**src/rtl/mem_access_sequencer.sv**
```systemverilog
// Clocked ARM addressing-mode-2/3 load/store sequencer driving an MFA/MOC memory bus.
// Optional feature: define ALIGN_CHECK_EN to fault misaligned half/word/dual accesses.
module mem_access_sequencer #(
  parameter int ADDR_W  = 32,
  parameter int TIMEOUT = 255,
  parameter int TO_W    = 8
) (
  input  logic              clk,
  input  logic              reset,
  input  logic              start,
  input  logic [31:0]       ir,
  input  logic [ADDR_W-1:0] addr,
  input  logic [31:0]       wdata_lo,
  input  logic [31:0]       wdata_hi,
  output logic              busy,
  output logic              done,
  output logic              fault,
  output logic [31:0]       rdata_lo,
  output logic [31:0]       rdata_hi,
  output logic              mfa,
  output logic              mem_rw,
  output logic [1:0]        mem_size,
  output logic [ADDR_W-1:0] mem_addr,
  output logic [31:0]       mem_wdata,
  input  logic [31:0]       mem_rdata,
  input  logic              moc,
  output logic [2:0]        dbg_state
);

  localparam logic [1:0] SZ_B = 2'b00;
  localparam logic [1:0] SZ_H = 2'b01;
  localparam logic [1:0] SZ_W = 2'b10;

  typedef enum logic [2:0] {
    IDLE  = 3'd0,
    SETUP = 3'd1,
    REQ1  = 3'd2,
    GAP   = 3'd3,
    REQ2  = 3'd4,
    FIN   = 3'd5
  } state_t;

  state_t            state_q;
  logic              busy_q, done_q, fault_q, mfa_q, rw_q, dual_q, sext_q;
  logic [1:0]        size_q;
  logic [ADDR_W-1:0] mem_addr_q;
  logic [31:0]       mem_wdata_q, whi_q, rdata_lo_q, rdata_hi_q;
  logic [TO_W-1:0]   cnt_q;

  logic       mode2, mode3, legal, dec_read, dec_dual, dec_sext, misalign;
  logic [1:0] dec_size;
  logic       unused_ir;

  assign unused_ir = ^{ir[31:28], ir[24:23], ir[21], ir[19:8], ir[3:0]};

  always_comb begin
    mode2    = (ir[27:26] == 2'b01);
    mode3    = (ir[27:25] == 3'b000) && ir[7] && ir[4] && (ir[6:5] != 2'b00);
    legal    = mode2 || mode3;
    dec_read = 1'b0;
    dec_dual = 1'b0;
    dec_sext = 1'b0;
    dec_size = SZ_W;
    if (mode2) begin
      dec_read = ir[20];
      dec_size = ir[22] ? SZ_B : SZ_W;
    end else if (mode3) begin
      if (ir[20]) begin
        dec_read = 1'b1;
        dec_size = (ir[6:5] == 2'b10) ? SZ_B : SZ_H;
        dec_sext = ir[6];
      end else begin
        // With L=0 the sh field encodes STRH, LDRD (10) and STRD (11).
        dec_size = (ir[6:5] == 2'b01) ? SZ_H : SZ_W;
        dec_dual = ir[6];
        dec_read = (ir[6:5] == 2'b10);
      end
    end
  end

`ifdef ALIGN_CHECK_EN
  assign misalign = ((dec_size == SZ_H) && addr[0]) ||
                    ((dec_size == SZ_W) && (addr[1:0] != 2'b00));
`else
  assign misalign = 1'b0;
`endif

  logic [TO_W-1:0] cnt_d;
  logic            to_hit;
  assign cnt_d  = cnt_q + 1'b1;
  assign to_hit = (TIMEOUT != 0) && (cnt_d == TO_W'(TIMEOUT));

  function automatic logic [31:0] extend(input logic [31:0] d, input logic [1:0] sz,
                                         input logic sx);
    case (sz)
      SZ_B:    extend = {{24{sx & d[7]}}, d[7:0]};
      SZ_H:    extend = {{16{sx & d[15]}}, d[15:0]};
      default: extend = d;
    endcase
  endfunction

  // Bus handshake: mfa rises with addr/rw/size/wdata already stable; they hold until a rising
  // edge samples moc=1, which completes the beat, captures read data and drops mfa.
  always_ff @(posedge clk or posedge reset) begin
    if (reset) begin
      state_q     <= IDLE;
      busy_q      <= 1'b0;
      done_q      <= 1'b0;
      fault_q     <= 1'b0;
      mfa_q       <= 1'b0;
      rw_q        <= 1'b0;
      dual_q      <= 1'b0;
      sext_q      <= 1'b0;
      size_q      <= 2'b00;
      mem_addr_q  <= '0;
      mem_wdata_q <= '0;
      whi_q       <= '0;
      rdata_lo_q  <= '0;
      rdata_hi_q  <= '0;
      cnt_q       <= '0;
    end else begin
      case (state_q)
        IDLE: begin
          if (start) begin
            if (!legal || misalign) begin
              state_q <= FIN;
              done_q  <= 1'b1;
              fault_q <= 1'b1;
            end else begin
              state_q     <= SETUP;
              busy_q      <= 1'b1;
              fault_q     <= 1'b0;
              rw_q        <= dec_read;
              dual_q      <= dec_dual;
              sext_q      <= dec_sext;
              size_q      <= dec_size;
              mem_addr_q  <= addr;
              mem_wdata_q <= dec_read ? 32'd0 : wdata_lo;
              whi_q       <= wdata_hi;
            end
          end
        end
        SETUP, GAP: begin
          state_q <= (state_q == SETUP) ? REQ1 : REQ2;
          mfa_q   <= 1'b1;
          cnt_q   <= '0;
        end
        REQ1, REQ2: begin
          if (moc) begin
            mfa_q <= 1'b0;
            if (rw_q && state_q == REQ1) rdata_lo_q <= extend(mem_rdata, size_q, sext_q);
            if (rw_q && state_q == REQ2) rdata_hi_q <= extend(mem_rdata, size_q, sext_q);
            if (state_q == REQ1 && dual_q) begin
              state_q    <= GAP;
              mem_addr_q <= mem_addr_q + ADDR_W'(4);
              if (!rw_q) mem_wdata_q <= whi_q;
            end else begin
              state_q <= FIN;
              done_q  <= 1'b1;
              busy_q  <= 1'b0;
            end
          end else if (to_hit) begin
            mfa_q   <= 1'b0;
            state_q <= FIN;
            done_q  <= 1'b1;
            busy_q  <= 1'b0;
            fault_q <= 1'b1;
          end else begin
            cnt_q <= cnt_d;
          end
        end
        FIN: begin
          done_q  <= 1'b0;
          state_q <= IDLE;
        end
        default: state_q <= IDLE;
      endcase
    end
  end

  assign busy      = busy_q;
  assign done      = done_q;
  assign fault     = fault_q;
  assign rdata_lo  = rdata_lo_q;
  assign rdata_hi  = rdata_hi_q;
  assign mfa       = mfa_q;
  assign mem_rw    = rw_q;
  assign mem_size  = size_q;
  assign mem_addr  = mem_addr_q;
  assign mem_wdata = mem_wdata_q;
  assign dbg_state = state_q;

endmodule
```
**config.mk**
```make
export PLATFORM = asap7
export DESIGN_NAME = mem_access_sequencer
export DESIGN_NICKNAME = d
export VERILOG_FILES = /design/src/rtl/mem_access_sequencer.sv
export SDC_FILE = /design/constraint.sdc
export NUM_CORES = 1
export LEC_CHECK = 0
export BUFFER_PORTS_ARGS = -buffer_cell BUFx3_ASAP7_75t_R
export CORE_MARGIN = 1
export CORE_UTILIZATION = 55
export CORNER = TC
export CTS_BUF_LIST = BUFx4_ASAP7_75t_R BUFx8_ASAP7_75t_R
export DETAILED_ROUTE_END_ITERATION = 8
export HOLD_SLACK_MARGIN = 8.0
export PLACE_DENSITY = 0.83
export RECOVER_POWER = 100
export SETUP_SLACK_MARGIN = 5.0
export SLEW_MARGIN = 25
export SYNTH_ARGS = -nofsm -noshare
export SYNTH_HDL_FRONTEND = slang
export SYNTH_SLANG_ARGS = --single-unit
```
**constraint.sdc**
```tcl
# times in ps, capacitances in fF
create_clock -name clk -period 678 [get_ports clk]
set_input_delay 101.7 -clock clk [delete_from_list [all_inputs] [get_ports clk]]
set_output_delay 101.7 -clock clk [all_outputs]
set_load 5 [all_outputs]
```
# [After elaboration in Yosys (flattened, before gate mapping)]
# Index checks and enable logic that the tools add are counted.
[totals] output_inout_bits=138 regBits=180 elab_cells=123 input_bits=164
[op_classes] n_bitwise=2 n_reduce_logical=27 eq_ne=21 mux=56 add_sub_neg=2
[op_table] op="32-bit 2-to-1 mux" n=10
[op_table] op="32-bit case mux with 2 select lines" n=3
[op_table] op="32-bit by 3-bit adder with 32-bit output, second input constant" n=1
[op_table] op="1-bit 2-to-1 mux" n=24
[op_table] op="3-bit 2-to-1 mux" n=6
[op_table] op="2-bit != test, second input constant" n=9
[op_table] op="8-bit 2-to-1 mux" n=2
[op_table] op="8-bit case mux with 2 select lines" n=1
[op_table] op="5-bit AND reduction" n=3
[op_table] op="3-bit AND reduction" n=4
[op_table] op="2-bit 2-to-1 mux" n=5
[op_table] op="3-bit case mux with 3 select lines" n=1
[op_table] op="8-bit by 1-bit adder with 8-bit output, second input constant" n=1
[op_table] op="8-bit == test, second input constant" n=1
[op_table] op="2-bit by 1-bit == test with 1-bit output, second input constant" n=3
[op_table] op="3-bit by 2-bit == test with 1-bit output, second input constant" n=2
[op_table] op="3-bit == test, second input constant" n=2
[op_table] op="1-bit logical AND" n=6
[op_table] op="3-bit logical NOT" n=2
[op_table] op="3-bit != test, second input constant" n=2
[op_table] op="1-bit case mux with 2 select lines" n=3
[op_table] op="6-bit AND reduction" n=1
[op_table] op="2-bit nonzero test" n=3
[op_table] op="2-bit AND reduction" n=2
[op_table] op="other kinds (9)" n=11

# [Longest topological paths before layout]
# Gate-level depths: netlist of run 1.
[depth] ltp_word=10 mapped_depth=9 depth_no_buf=5

# [Worst setup path before layout of run 1]
# Ideal clock, no wire load.
[synth_path] path_kind="input port to flip-flop" start="input port ir[5]" end="register mem_addr_q[9] (netlist: mem_addr[9])" stages=8 arrival_time_ps=305.3 setup_ps=28.2 path_slack_ps=344.6 path_cell_list="NOR2x1 OR5x1 BUFx6f AO32x1 BUFx6f BUFx4f OR3x1 AOI22x1"
[synth_via] elab_chain_len=5
[synth_rtl] element="start, declared" line="11" source="input logic [31:0] ir,"
[synth_rtl] element="2-bit nonzero test" line="58" source="mode3 = (ir[27:25] == 3'b000) && ir[7] && ir[4] && (ir[6:5] != 2'b00);"
[synth_rtl] element="1-bit logical AND" line="58"
[synth_rtl] element="1-bit logical OR" line="59" source="legal = mode2 || mode3;"
[synth_rtl] element="2-bit != test (no source line)"
[synth_rtl] element="5-bit AND reduction (no source line)"
[synth_rtl] element="end signal, assigned" line="137" source="mem_addr_q <= addr;"
[synth_rtl] element="end signal, assigned" line="155" source="mem_addr_q <= mem_addr_q + ADDR_W'(4);"
[synth_rtl] element="end, declared" line="46" source="logic [ADDR_W-1:0] mem_addr_q;"
# Every way passes these cells.
# A chain may end at the register's enable or synchronous reset.

# [Final worst setup path of run 1]
[layout_path] start="register state_q[2] (netlist: dbg_state[2])" end="register mem_addr_q[17] (netlist: mem_addr[17])"
[layout_via] elab_chain_len=4 word_cells_on_any_way=12 cone_classes="eq/ne: 6; mux: 1; reduce/logical: 5"
[layout_rtl] element="start, declared" line="43" source="state_t state_q;"
[layout_rtl] element="start signal, assigned" line="144" source="state_q <= (state_q == SETUP) ? REQ1 : REQ2;"
[layout_rtl] element="3-bit by 2-bit == test with 1-bit output or 3-bit == test (tied branches)" line="122, 153"
[layout_rtl] element="2-bit OR reduction or 1-bit logical AND (tied branches)" line="122, 153"
[layout_rtl] element="2-bit != test (no source line) or 2-bit nonzero test (tied branches)"
[layout_rtl] element="5-bit AND reduction (no source line)"
# Several ways; a longest one is shown, not always the timed one.

==> impl_metrics.json, run 1 <==
{
  "dieArea_um2": 330,
  "regToRegSetupSlack_ps": 82,
  "leakage_nw": 121,
  "cts_resized": 0,
  "postCtsSetupRepairBufs": 0,
  "ys_ff_latch": 180,
  "worstSkewPairLatency_ps": 81,
  "postCtsHoldBufs": 0,
  "required_ps": 740,
  "finalInstanceArea_um2": 179,
  "relSlewSlack_pct": -16.6,
  "cp_slowest_cell": "AND2x2",
  "fmax_mhz": 1680,
  "via_count": 11405,
  "pwr-share-comb_pct": 55.2,
  "synth-main-ff-cell": "DFFASRHQNx1",
  "reg2regPathDepth": 5,
  "swShare_pct": 44.5,
  "crit_family": "simple AND/OR/NAND/NOR gates",
  "vias_per_cell": 7.24,
  "die_w_um": 18.2,
  "path_class": "reg2reg",
  "min_path_cells": 2,
  "synthCells": 1032,
  "ys_async_sr_fraction_pct": 100,
  "dp_cells": 1538,
  "dp_slack_ps": 164,
  "cts_tree": "built",
  "violations": "max-slew violations",
  "syn_avg_cell_area_um2": 0.139,
  "wl_per_cell_um": 2.21,
  "diodes": 0,
  "io_buffers": 278,
  "synth_area_um2": 144,
  "syn_to_final_growth_pct": 24.3,
  "maxCapViolCount": 0,
  "numCtsBuffers": 17,
  "path_depth": 5,
  "ioPinCount": 302,
  "holdWs_ps": 38.5,
  "drc": 0,
  "dr.pass1.iters": 4,
  "yosys_warnings": 1,
  "postLayoutCoreUtil_pct": 69.5,
  "internal_power_mw": 1.12,
  "skew_ps": 6.46,
  "drive_gt1_share_pct": 38.1,
  "coreArea_um2": 257,
  "crit_chain": "XOR2x2, AND2x2, AOI22x1, NAND2x1, OA22x2",
  "synth_cell_types": 36,
  "yosys-top-cells-area": "DFFASRHQNx1 (47%), OA21x2 (8.4%), INVx1 (5.8%)",
  "grtUsageTotal_pct": 12.4,
  "grt_overflow": 0,
  "drt_wl_total_um": 3480,
  "sequentialPowerShare_pct": 32.7,
  "setup_tns_ps": 0,
  "period_needed_ps": 596,
  "stdcell_count": 1576,
  "rows": 59,
  "netlist.top_cell.by_area": "DFFASRHQNx1",
  "setup_ws_ps": 81.7,
  "slowest_delay_ps": 114,
  "hold_viol": 0,
  "p_switching_uw": 897,
  "clock_path_buffers": 2,
  "power.density_mw_per_mm2": 11300,
  "hp-class": "in2reg",
  "tightest_slew_ps": 373,
  "ant_nets": 0,
  "critPathMaxFanout": 45,
  "p_clk_share_pct": 12.1,
  "die_y_um": 18.2,
  "yosysSeqAreaShare_pct": 47.4,
  "cp-end-kind": "register",
  "p_total_mw": 2.01,
  "worst_ir_drop_vdd_mv": 5.80,
  "grt_pass1_vias": 10302,
  "rsz0062_at_grt": "no",
  "cts_htree_levels": 4,
  "grt_max_degree": 102,
  "critPathBufInv": 0,
  "netlist.area_leader.share_pct": 47.4,
  "worst_setup_path_start_kind": "register",
  "slew_violations": 81,
  "drt_first_iter_violations": 393,
  "fin_crit_sh_pct": 88.0,
  "root_buffer": "BUFx4",
  "clk_pin_slew_ps": 24,
  "dpl-instance-area_um2": 174,
  "worstPathArrival_ps": 658,
  "layout.nets": 1609,
  "gp_congestion": 0.542,
  "start_util_pct": 55.9,
  "grt_first_pass_wirelength_um": 5290,
  "finalSetupViolations": 0,
  "status": "finished with violations",
  "clock_sinks": 180,
  "final_cell_mix": "INVx1 (194), DFFASRHQNx1 (180), TIEHIx1 (180)",
  "final_common_cell": "INVx1",
  "hpwl_um": 2400
}
[final timing paths]
kind / start / end
min in group asynchronous: reset / whi_q[17]$_DFFE_PP0P_
worst max register to register: dbg_state[2]$_DFFE_PP0P_ / mem_addr[17]$_DFFE_PP0P_
worst min-delay path: mem_rdata[4] / rdata_lo[4]$_DFFE_PP0P_
worst min register to register: mfa$_DFFE_PP0P_ / mfa$_DFFE_PP0P_
max in group asynchronous: reset / cnt_q[3]$_DFFE_PP0P_
worst max-delay path: dbg_state[2]$_DFFE_PP0P_ / mem_addr[17]$_DFFE_PP0P_
[worst register-to-register path, stage delays in order, from the launching register on]
cell and delay, ps:
DFFASRHQNx1 101, XOR2x2 108, AND2x2 116, AOI22x1 109, NAND2x1 98, OA22x2 47
[final cells by class]
class	count	area, um2
clock buffers	18	3.08
flip-flops and latches	180	68.2
inverters	194	8.49
clock inverters	14	3.51
fillers	1390	78.4
repair buffers	291	23.4
well taps	118	3.44
tie cells	180	7.87
multi-input cells	581	60.8
[cell usage after synthesis (18+ instances only)]
| cell | count |
|---|---|
| AND3x1 | 48 |
| AO21x1 | 47 |
| AO32x1 | 43 |
| BUFx2 | 53 |
| BUFx3 | 18 |
| DFFASRHQNx1 | 180 |
| INVx1 | 192 |
| NAND2x1 | 79 |
| OA21x2 | 119 |
| OA22x2 | 39 |
| OR2x2 | 41 |
| OR3x1 | 32 |
| OR4x1 | 20 |
[sequential cells by signal, summed over array words and instances, names as in the netlist]
register and cells:
busy 1, fault 1, rdata_hi 32, mem_wdata 32
mem_rw 1, mem_addr 32, done 1, sext_q 1
mfa 1, cnt_q 8, dual_q 1, dbg_state 3
rdata_lo 32, mem_size 2, whi_q 32
[power by group through the flow]
stage | clock network [mW] | registers, mW | logic [mW]
after floorplan | 0 | 0.646 | 0.919
after global placement | 0 | 0.663 | 1.14
after detailed placement | 0 | 0.666 | 1.15
after CTS | 0.244 | 0.657 | 1.16
after global routing | 0.253 | 0.667 | 1.15
final | 0.243 | 0.658 | 1.11
[cell families after synthesis]
| family | count (synthesis) | synth area share (%) |
|---|---|---|
| compound gates | 315 | 25.3 |
| simple gates | 265 | 16.9 |
| other cells | 1 | 0.0304 |
| buf+inv | 270 | 10.3 |
| xor+xnor | 1 | 0.111 |
| flops | 180 | 47.4 |
[metal layers]
layer | vias to the layer above | track usage (%) | wire length, um
M1 | 4140 | - | -
M2 | 6090 | 29.8 | 1130
M3 | 1019 | 23.7 | 1630
M4 | 156 | 4.82 | 574
M5 | 0 | 3.00 | 145
M6 | 0 | 0 | 0
M7 | - | 0 | 0
Power figures use the tool's default switching activity.
==> run 2: changes to the inputs <==
--- a/config.mk
+++ b/config.mk
@@ -12,7 +12,7 @@
 export CTS_BUF_LIST = BUFx4_ASAP7_75t_R BUFx8_ASAP7_75t_R
 export DETAILED_ROUTE_END_ITERATION = 8
 export HOLD_SLACK_MARGIN = 8.0
-export PLACE_DENSITY = 0.83
+export PLACE_DENSITY = 0.9
 export RECOVER_POWER = 100
 export SETUP_SLACK_MARGIN = 5.0
 export SLEW_MARGIN = 25
==> run 2 against run 1 <==
The flow still finishes with violations (max-slew violations). First-iteration DRC count shrank 1.3%. Sequential share of layout area grew 0.10 points. Sequential power is essentially flat. Critical path depth is the same. Core utilization shrank 0.18 points. Clock skew grew 0.58 ps. Via count grew 0.22%. Global-route usage grew 0.11 points. Clock-buffer cell count grew 1. Critical path type unchanged. Largest power group unchanged.
==> impl_metrics.json, run 2 (synthesis results as in run 1) <==
{
  "status": "finished with violations",
  "violations": "max-slew violations",
  "postCtsHoldBufs": 0,
  "worstReg2RegStart": "dbg_state[2]$_DFFE_PP0P_",
  "dr.pass1.iters": 4,
  "layout.nets": 1611,
  "postCtsSetupRepairBufs": 0,
  "cp-end-kind": "register",
  "path_class": "reg2reg",
  "grt_first_pass_wirelength_um": 5320,
  "worst_ir_drop_vdd_mv": 6.35,
  "rows": 59,
  "rsz0062_at_grt": "no",
  "diodes": 0,
  "start_util_pct": 55.9,
  "grt_max_degree": 98,
  "hp-class": "in2reg",
  "grtUsageTotal_pct": 12.5,
  "numCtsBuffers": 17,
  "fmax_mhz": 1690,
  "vias_per_cell": 7.24,
  "path_depth": 5,
  "wl_per_cell_um": 2.22,
  "gp_congestion": 0.546,
  "wl_m2_um": 1070,
  "slew_violations": 85,
  "power.density_mw_per_mm2": 11300,
  "reg2regPathDepth": 5,
  "highest_layer": "M5",
  "clk_pin_slew_ps": 22,
  "p_total_mw": 2.02,
  "grt_overflow": 0,
  "hpwl_um": 2470,
  "skew_ps": 7.03,
  "drive_gt1_share_pct": 38.4,
  "worst_setup_path_start_kind": "register",
  "drt_wl_total_um": 3500,
  "worstSkewPairLatency_ps": 81,
  "coreArea_um2": 257,
  "postLayoutCoreUtil_pct": 69.3,
  "fill_cells": 1353,
  "cts_htree_levels": 4,
  "finalSetupViolations": 0,
  "worstPathArrival_ps": 652,
  "grt_pass1_vias": 10415,
  "critPathBufInv": 0,
  "fin_crit_sh_pct": 87.2,
  "cts_resized": 0,
  "min-delay-start": "addr[11]",
  "leakage_nw": 121,
  "critPathMaxFanout": 45,
  "wl_m3_um": 1650,
  "cts_tree": "built",
  "final_cell_mix": "INVx1 (193), DFFASRHQNx1 (180), TIEHIx1 (180)",
  "root_buffer": "BUFx4",
  "min_path_cells": 3,
  "io_buffers": 278,
  "clock_path_buffers": 2,
  "drt_first_iter_violations": 388,
  "die_w_um": 18.2,
  "maxCapViolCount": 0,
  "crit_path_start": "dbg_state[2]$_DFFE_PP0P_",
  "die_y_um": 18.2,
  "cp_slowest_cell": "AND2x2",
  "relSlewSlack_pct": -19.8,
  "crit_family": "simple AND/OR/NAND/NOR gates",
  "drc": 0,
  "multiInputGateArea_um2": 60.8,
  "crit_chain": "XOR2x2, AND2x2, AOI22x1, NAND2x1, OA22x2",
  "ioPinCount": 302,
  "setup_tns_ps": 0,
  "slowest_delay_ps": 111,
  "required_ps": 739,
  "hold_viol": 0,
  "clock_sinks": 180,
  "tightest_slew_ps": 383,
  "route.m4.wl_um": 620,
  "period_needed_ps": 591,
  "dieArea_um2": 330,
  "via_count": 11430,
  "syn_to_final_growth_pct": 24.0,
  "seqCellArea_um2": 68.2,
  "ant_nets": 0,
  "final_common_cell": "INVx1"
}
==> run 2: changes by cell type in the layout (fill, tap and decap cells not counted), sizes merged <==
cell | previous run | this run
CKINVDC | 9 | 5
BUF | 309 | 312
INV | 199 | 202
==> run 2: worst paths after layout <==
| path | to | slack [ps] |
|---|---|---|
| hold / removal | mem_addr[11]$_DFFE_PP0P_ | 39 |
| setup / recovery | mem_addr[16]$_DFFE_PP0P_ | 87 |
| min in group asynchronous | mem_wdata[16]$_DFFE_PP0P_ | 60 |
| setup reg to reg | mem_addr[16]$_DFFE_PP0P_ | 87 |
| max in group asynchronous | mem_addr[30]$_DFFE_PP0P_ | 332 |
| hold reg to reg | mfa$_DFFE_PP0P_ | 57 |
==> run 2: through the flow <==
step | instance area (um2) | setup WS, ps | hold WS, ps | instances
3_3_place_gp | 174 | 170 | 57.4 | 1538
4_1_cts | 180 | 161 | 37.0 | 1574
6_report | 178 | 87.0 | 39.2 | 1578
2_1_floorplan | 152 | 84.8 | 55.3 | 1211
3_5_place_dp | 175 | 163 | 58.1 | 1542
5_1_grt | 178 | 85.9 | 33.5 | 1578
==> run 2: layout make-up <==
| class | count | share of cell area [%] |
|---|---|---|
| Timing Repair Buffer | 293 | 13.3 |
| Sequential cell | 180 | 38.3 |
| Clock inverter | 13 | 1.44 |
| Tie cell | 180 | 4.41 |
| Multi-Input combinational cell | 581 | 34.1 |
| Inverter | 194 | 4.77 |
| Tap cell | 118 | 1.93 |
| Clock buffer | 19 | 1.82 |
==> run 2: per-layer routing <==
metal  vias to the layer above  global-route usage (%)
M1                        4144                       -
M2                        6038                    28.9
M3                        1077                    24.1
M4                         171                    5.39
M5                           0                    3.49
M6                           0                       0
M7                           -                       0
==> run 2: power breakdown <==
part | switching, mW | internal [mW] | total [mW]
clock network | 0.133 | 0.107 | 0.240
registers | 0.114 | 0.546 | 0.660
logic | 0.647 | 0.469 | 1.12
==> run 2: worst min-delay path: cells and delay by family <==
kind,cells,cell delay (ps)
buffers and inverters,1,15
AOI/OAI and AO/OA,2,19
==> run 3: changes to the inputs <==
--- a/config.mk
+++ b/config.mk
@@ -6,6 +6,7 @@
 export NUM_CORES = 1
 export LEC_CHECK = 0
 export BUFFER_PORTS_ARGS = -buffer_cell BUFx3_ASAP7_75t_R
+export CORE_ASPECT_RATIO = 0.7
 export CORE_MARGIN = 1
 export CORE_UTILIZATION = 55
 export CORNER = TC
==> run 3 against run 2 <==
The run ends with max-capacitance violations, max-slew violations unresolved. Via count grew 0.76%. Non-clock buffer count fell by 1. Clock skew fell by 1.8 ps. Global-route usage is 0.16 points higher. Core utilization down 0.19 points. Cell count fell by 1.4%. Critical endpoint is now whi_q[7]$_DFFE_PP0P_. Largest cell class unchanged.
==> impl_metrics.json, run 3 (synthesis results as in run 1) <==
{
  "status": "finished with violations",
  "violations": "max-capacitance violations, max-slew violations",
  "finalSetupViolations": 0,
  "cts_htree_levels": 4,
  "coreArea_um2": 255,
  "postCtsSetupRepairBufs": 0,
  "io_buffers": 278,
  "cp-end-kind": "register",
  "worst_ir_drop_vdd_mv": 3.62,
  "period_needed_ps": 543,
  "clock_sinks": 180,
  "clk_pin_slew_ps": 21,
  "dieArea_um2": 331,
  "tightest_slew_ps": 742,
  "critPathMaxFanout": 38,
  "rsz0062_at_grt": "no",
  "ioPinCount": 302,
  "layout.nets": 1610,
  "gp_congestion": 0.556,
  "hold_viol": 0,
  "grtUsageTotal_pct": 12.6,
  "root_buffer": "BUFx4",
  "numCtsBuffers": 17,
  "hpwl_um": 2520,
  "drt_first_iter_violations": 280,
  "skew_ps": 5.20,
  "syn_to_final_growth_pct": 22.6,
  "via_count": 11517,
  "die_w_um": 21.3,
  "cts_resized": 0,
  "rows": 49,
  "drc": 0,
  "slowest_delay_ps": 169,
  "wl_per_cell_um": 2.25,
  "slew_violations": 84,
  "postCtsHoldBufs": 0,
  "clock_path_buffers": 2,
  "grt_pass1_vias": 10348,
  "die_y_um": 15.5,
  "fmax_mhz": 1840,
  "grt_overflow": 0,
  "drive_gt1_share_pct": 38.1,
  "worstPathArrival_ps": 604,
  "cp_slowest_cell": "INVx1",
  "final_common_cell": "INVx1",
  "path_class": "reg2reg",
  "setup_tns_ps": 0,
  "relSlewSlack_pct": -132,
  "ant_nets": 0,
  "worst_setup_path_start_kind": "register",
  "start_util_pct": 56.4,
  "stdcell_count": 1556,
  "required_ps": 739,
  "cts_tree": "built",
  "vias_per_cell": 7.40,
  "power.density_mw_per_mm2": 11300,
  "leakage_nw": 120,
  "hp-class": "in2reg",
  "worstSkewPairLatency_ps": 81,
  "fin_crit_sh_pct": 80.1,
  "grt_first_pass_wirelength_um": 5420,
  "dp_cells": 1521,
  "grt_max_degree": 99,
  "crit_chain": "AND3x1, NAND2x1, AO21x1, INVx1, OA21x2",
  "fill_cells": 1331,
  "drt_wl_total_um": 3500,
  "final_cell_mix": "INVx1 (194), DFFASRHQNx1 (180), TIEHIx1 (180)",
  "maxCapViolCount": 1,
  "dr.pass1.iters": 4,
  "diodes": 0
}
[run 3: worst paths after layout]
path,depth (start not counted),startpoint,slack [ps],to
worst max-delay path,5,dbg_state[0]$_DFFE_PP0P_,135,whi_q[7]$_DFFE_PP0P_
worst min-delay path,3,addr[4],39,mem_addr[4]$_DFFE_PP0P_
worst max register to register,5,dbg_state[0]$_DFFE_PP0P_,135,whi_q[7]$_DFFE_PP0P_
worst min register to register,1,mfa$_DFFE_PP0P_,58,mfa$_DFFE_PP0P_
max in group asynchronous,3,reset,155,mem_addr[24]$_DFFE_PP0P_
min in group asynchronous,2,reset,198,rdata_lo[19]$_DFFE_PP0P_
[run 3: layer usage]
layer | up-vias | share of wire (%) | global-route usage [%] | wire [um]
M7 | - | 0 | 0 | 0
M6 | 0 | 0 | 0 | 0
M4 | 151 | 20 | 7.20 | 699
M5 | 0 | 3.5 | 3.15 | 122
M2 | 6050 | 33 | 30.8 | 1150
M1 | 4141 | - | - | -
M3 | 1175 | 44 | 21.9 | 1530
[run 3: area by class of cell]
cell class                 count  area (um2)  area share [%]
clock inverter                11       0.962           0.546
tap                           98        2.86            1.62
timing repair buffer         292        23.9            13.5
sequential                   180        68.2            38.7
multi-input combinational    581        60.8            34.5
inverter                     194        8.49            4.81
tie                          180        7.87            4.46
clock buffer                  20        3.35            1.90
[run 3: power breakdown]
group          internal [mW]  leakage [nW]  switching, mW
Clock                  0.102          5.66          0.117
Combinational          0.471          82.4          0.648
Sequential             0.547          32.4          0.117
Total                   1.12           120          0.881
[run 3: per-stage QoR]
stage / utilization (%) / power [mW] / area, um2 / setup WS, ps / hold slack [ps]
2_1_floorplan: - / 1.56 / 152 / 84.8 / 55.3
3_3_place_gp: 68.0 / 1.81 / 174 / 159 / 57.4
3_5_place_dp: 68.1 / 1.83 / 174 / 230 / 58.1
4_1_cts: 69.8 / 2.04 / 178 / 223 / 37.0
5_1_grt: 69.2 / 2.06 / 176 / 114 / 32.3
6_report: 69.2 / 2.00 / 176 / 135 / 38.8
[run 3: worst max-delay path: cells and delay by family (launching register included)]
family	cells	cell delay, ps
buffers and inverters	1	169
flip-flops	1	133
AO/OA/AOI/OAI	2	131
AND/OR/NAND/NOR	2	77
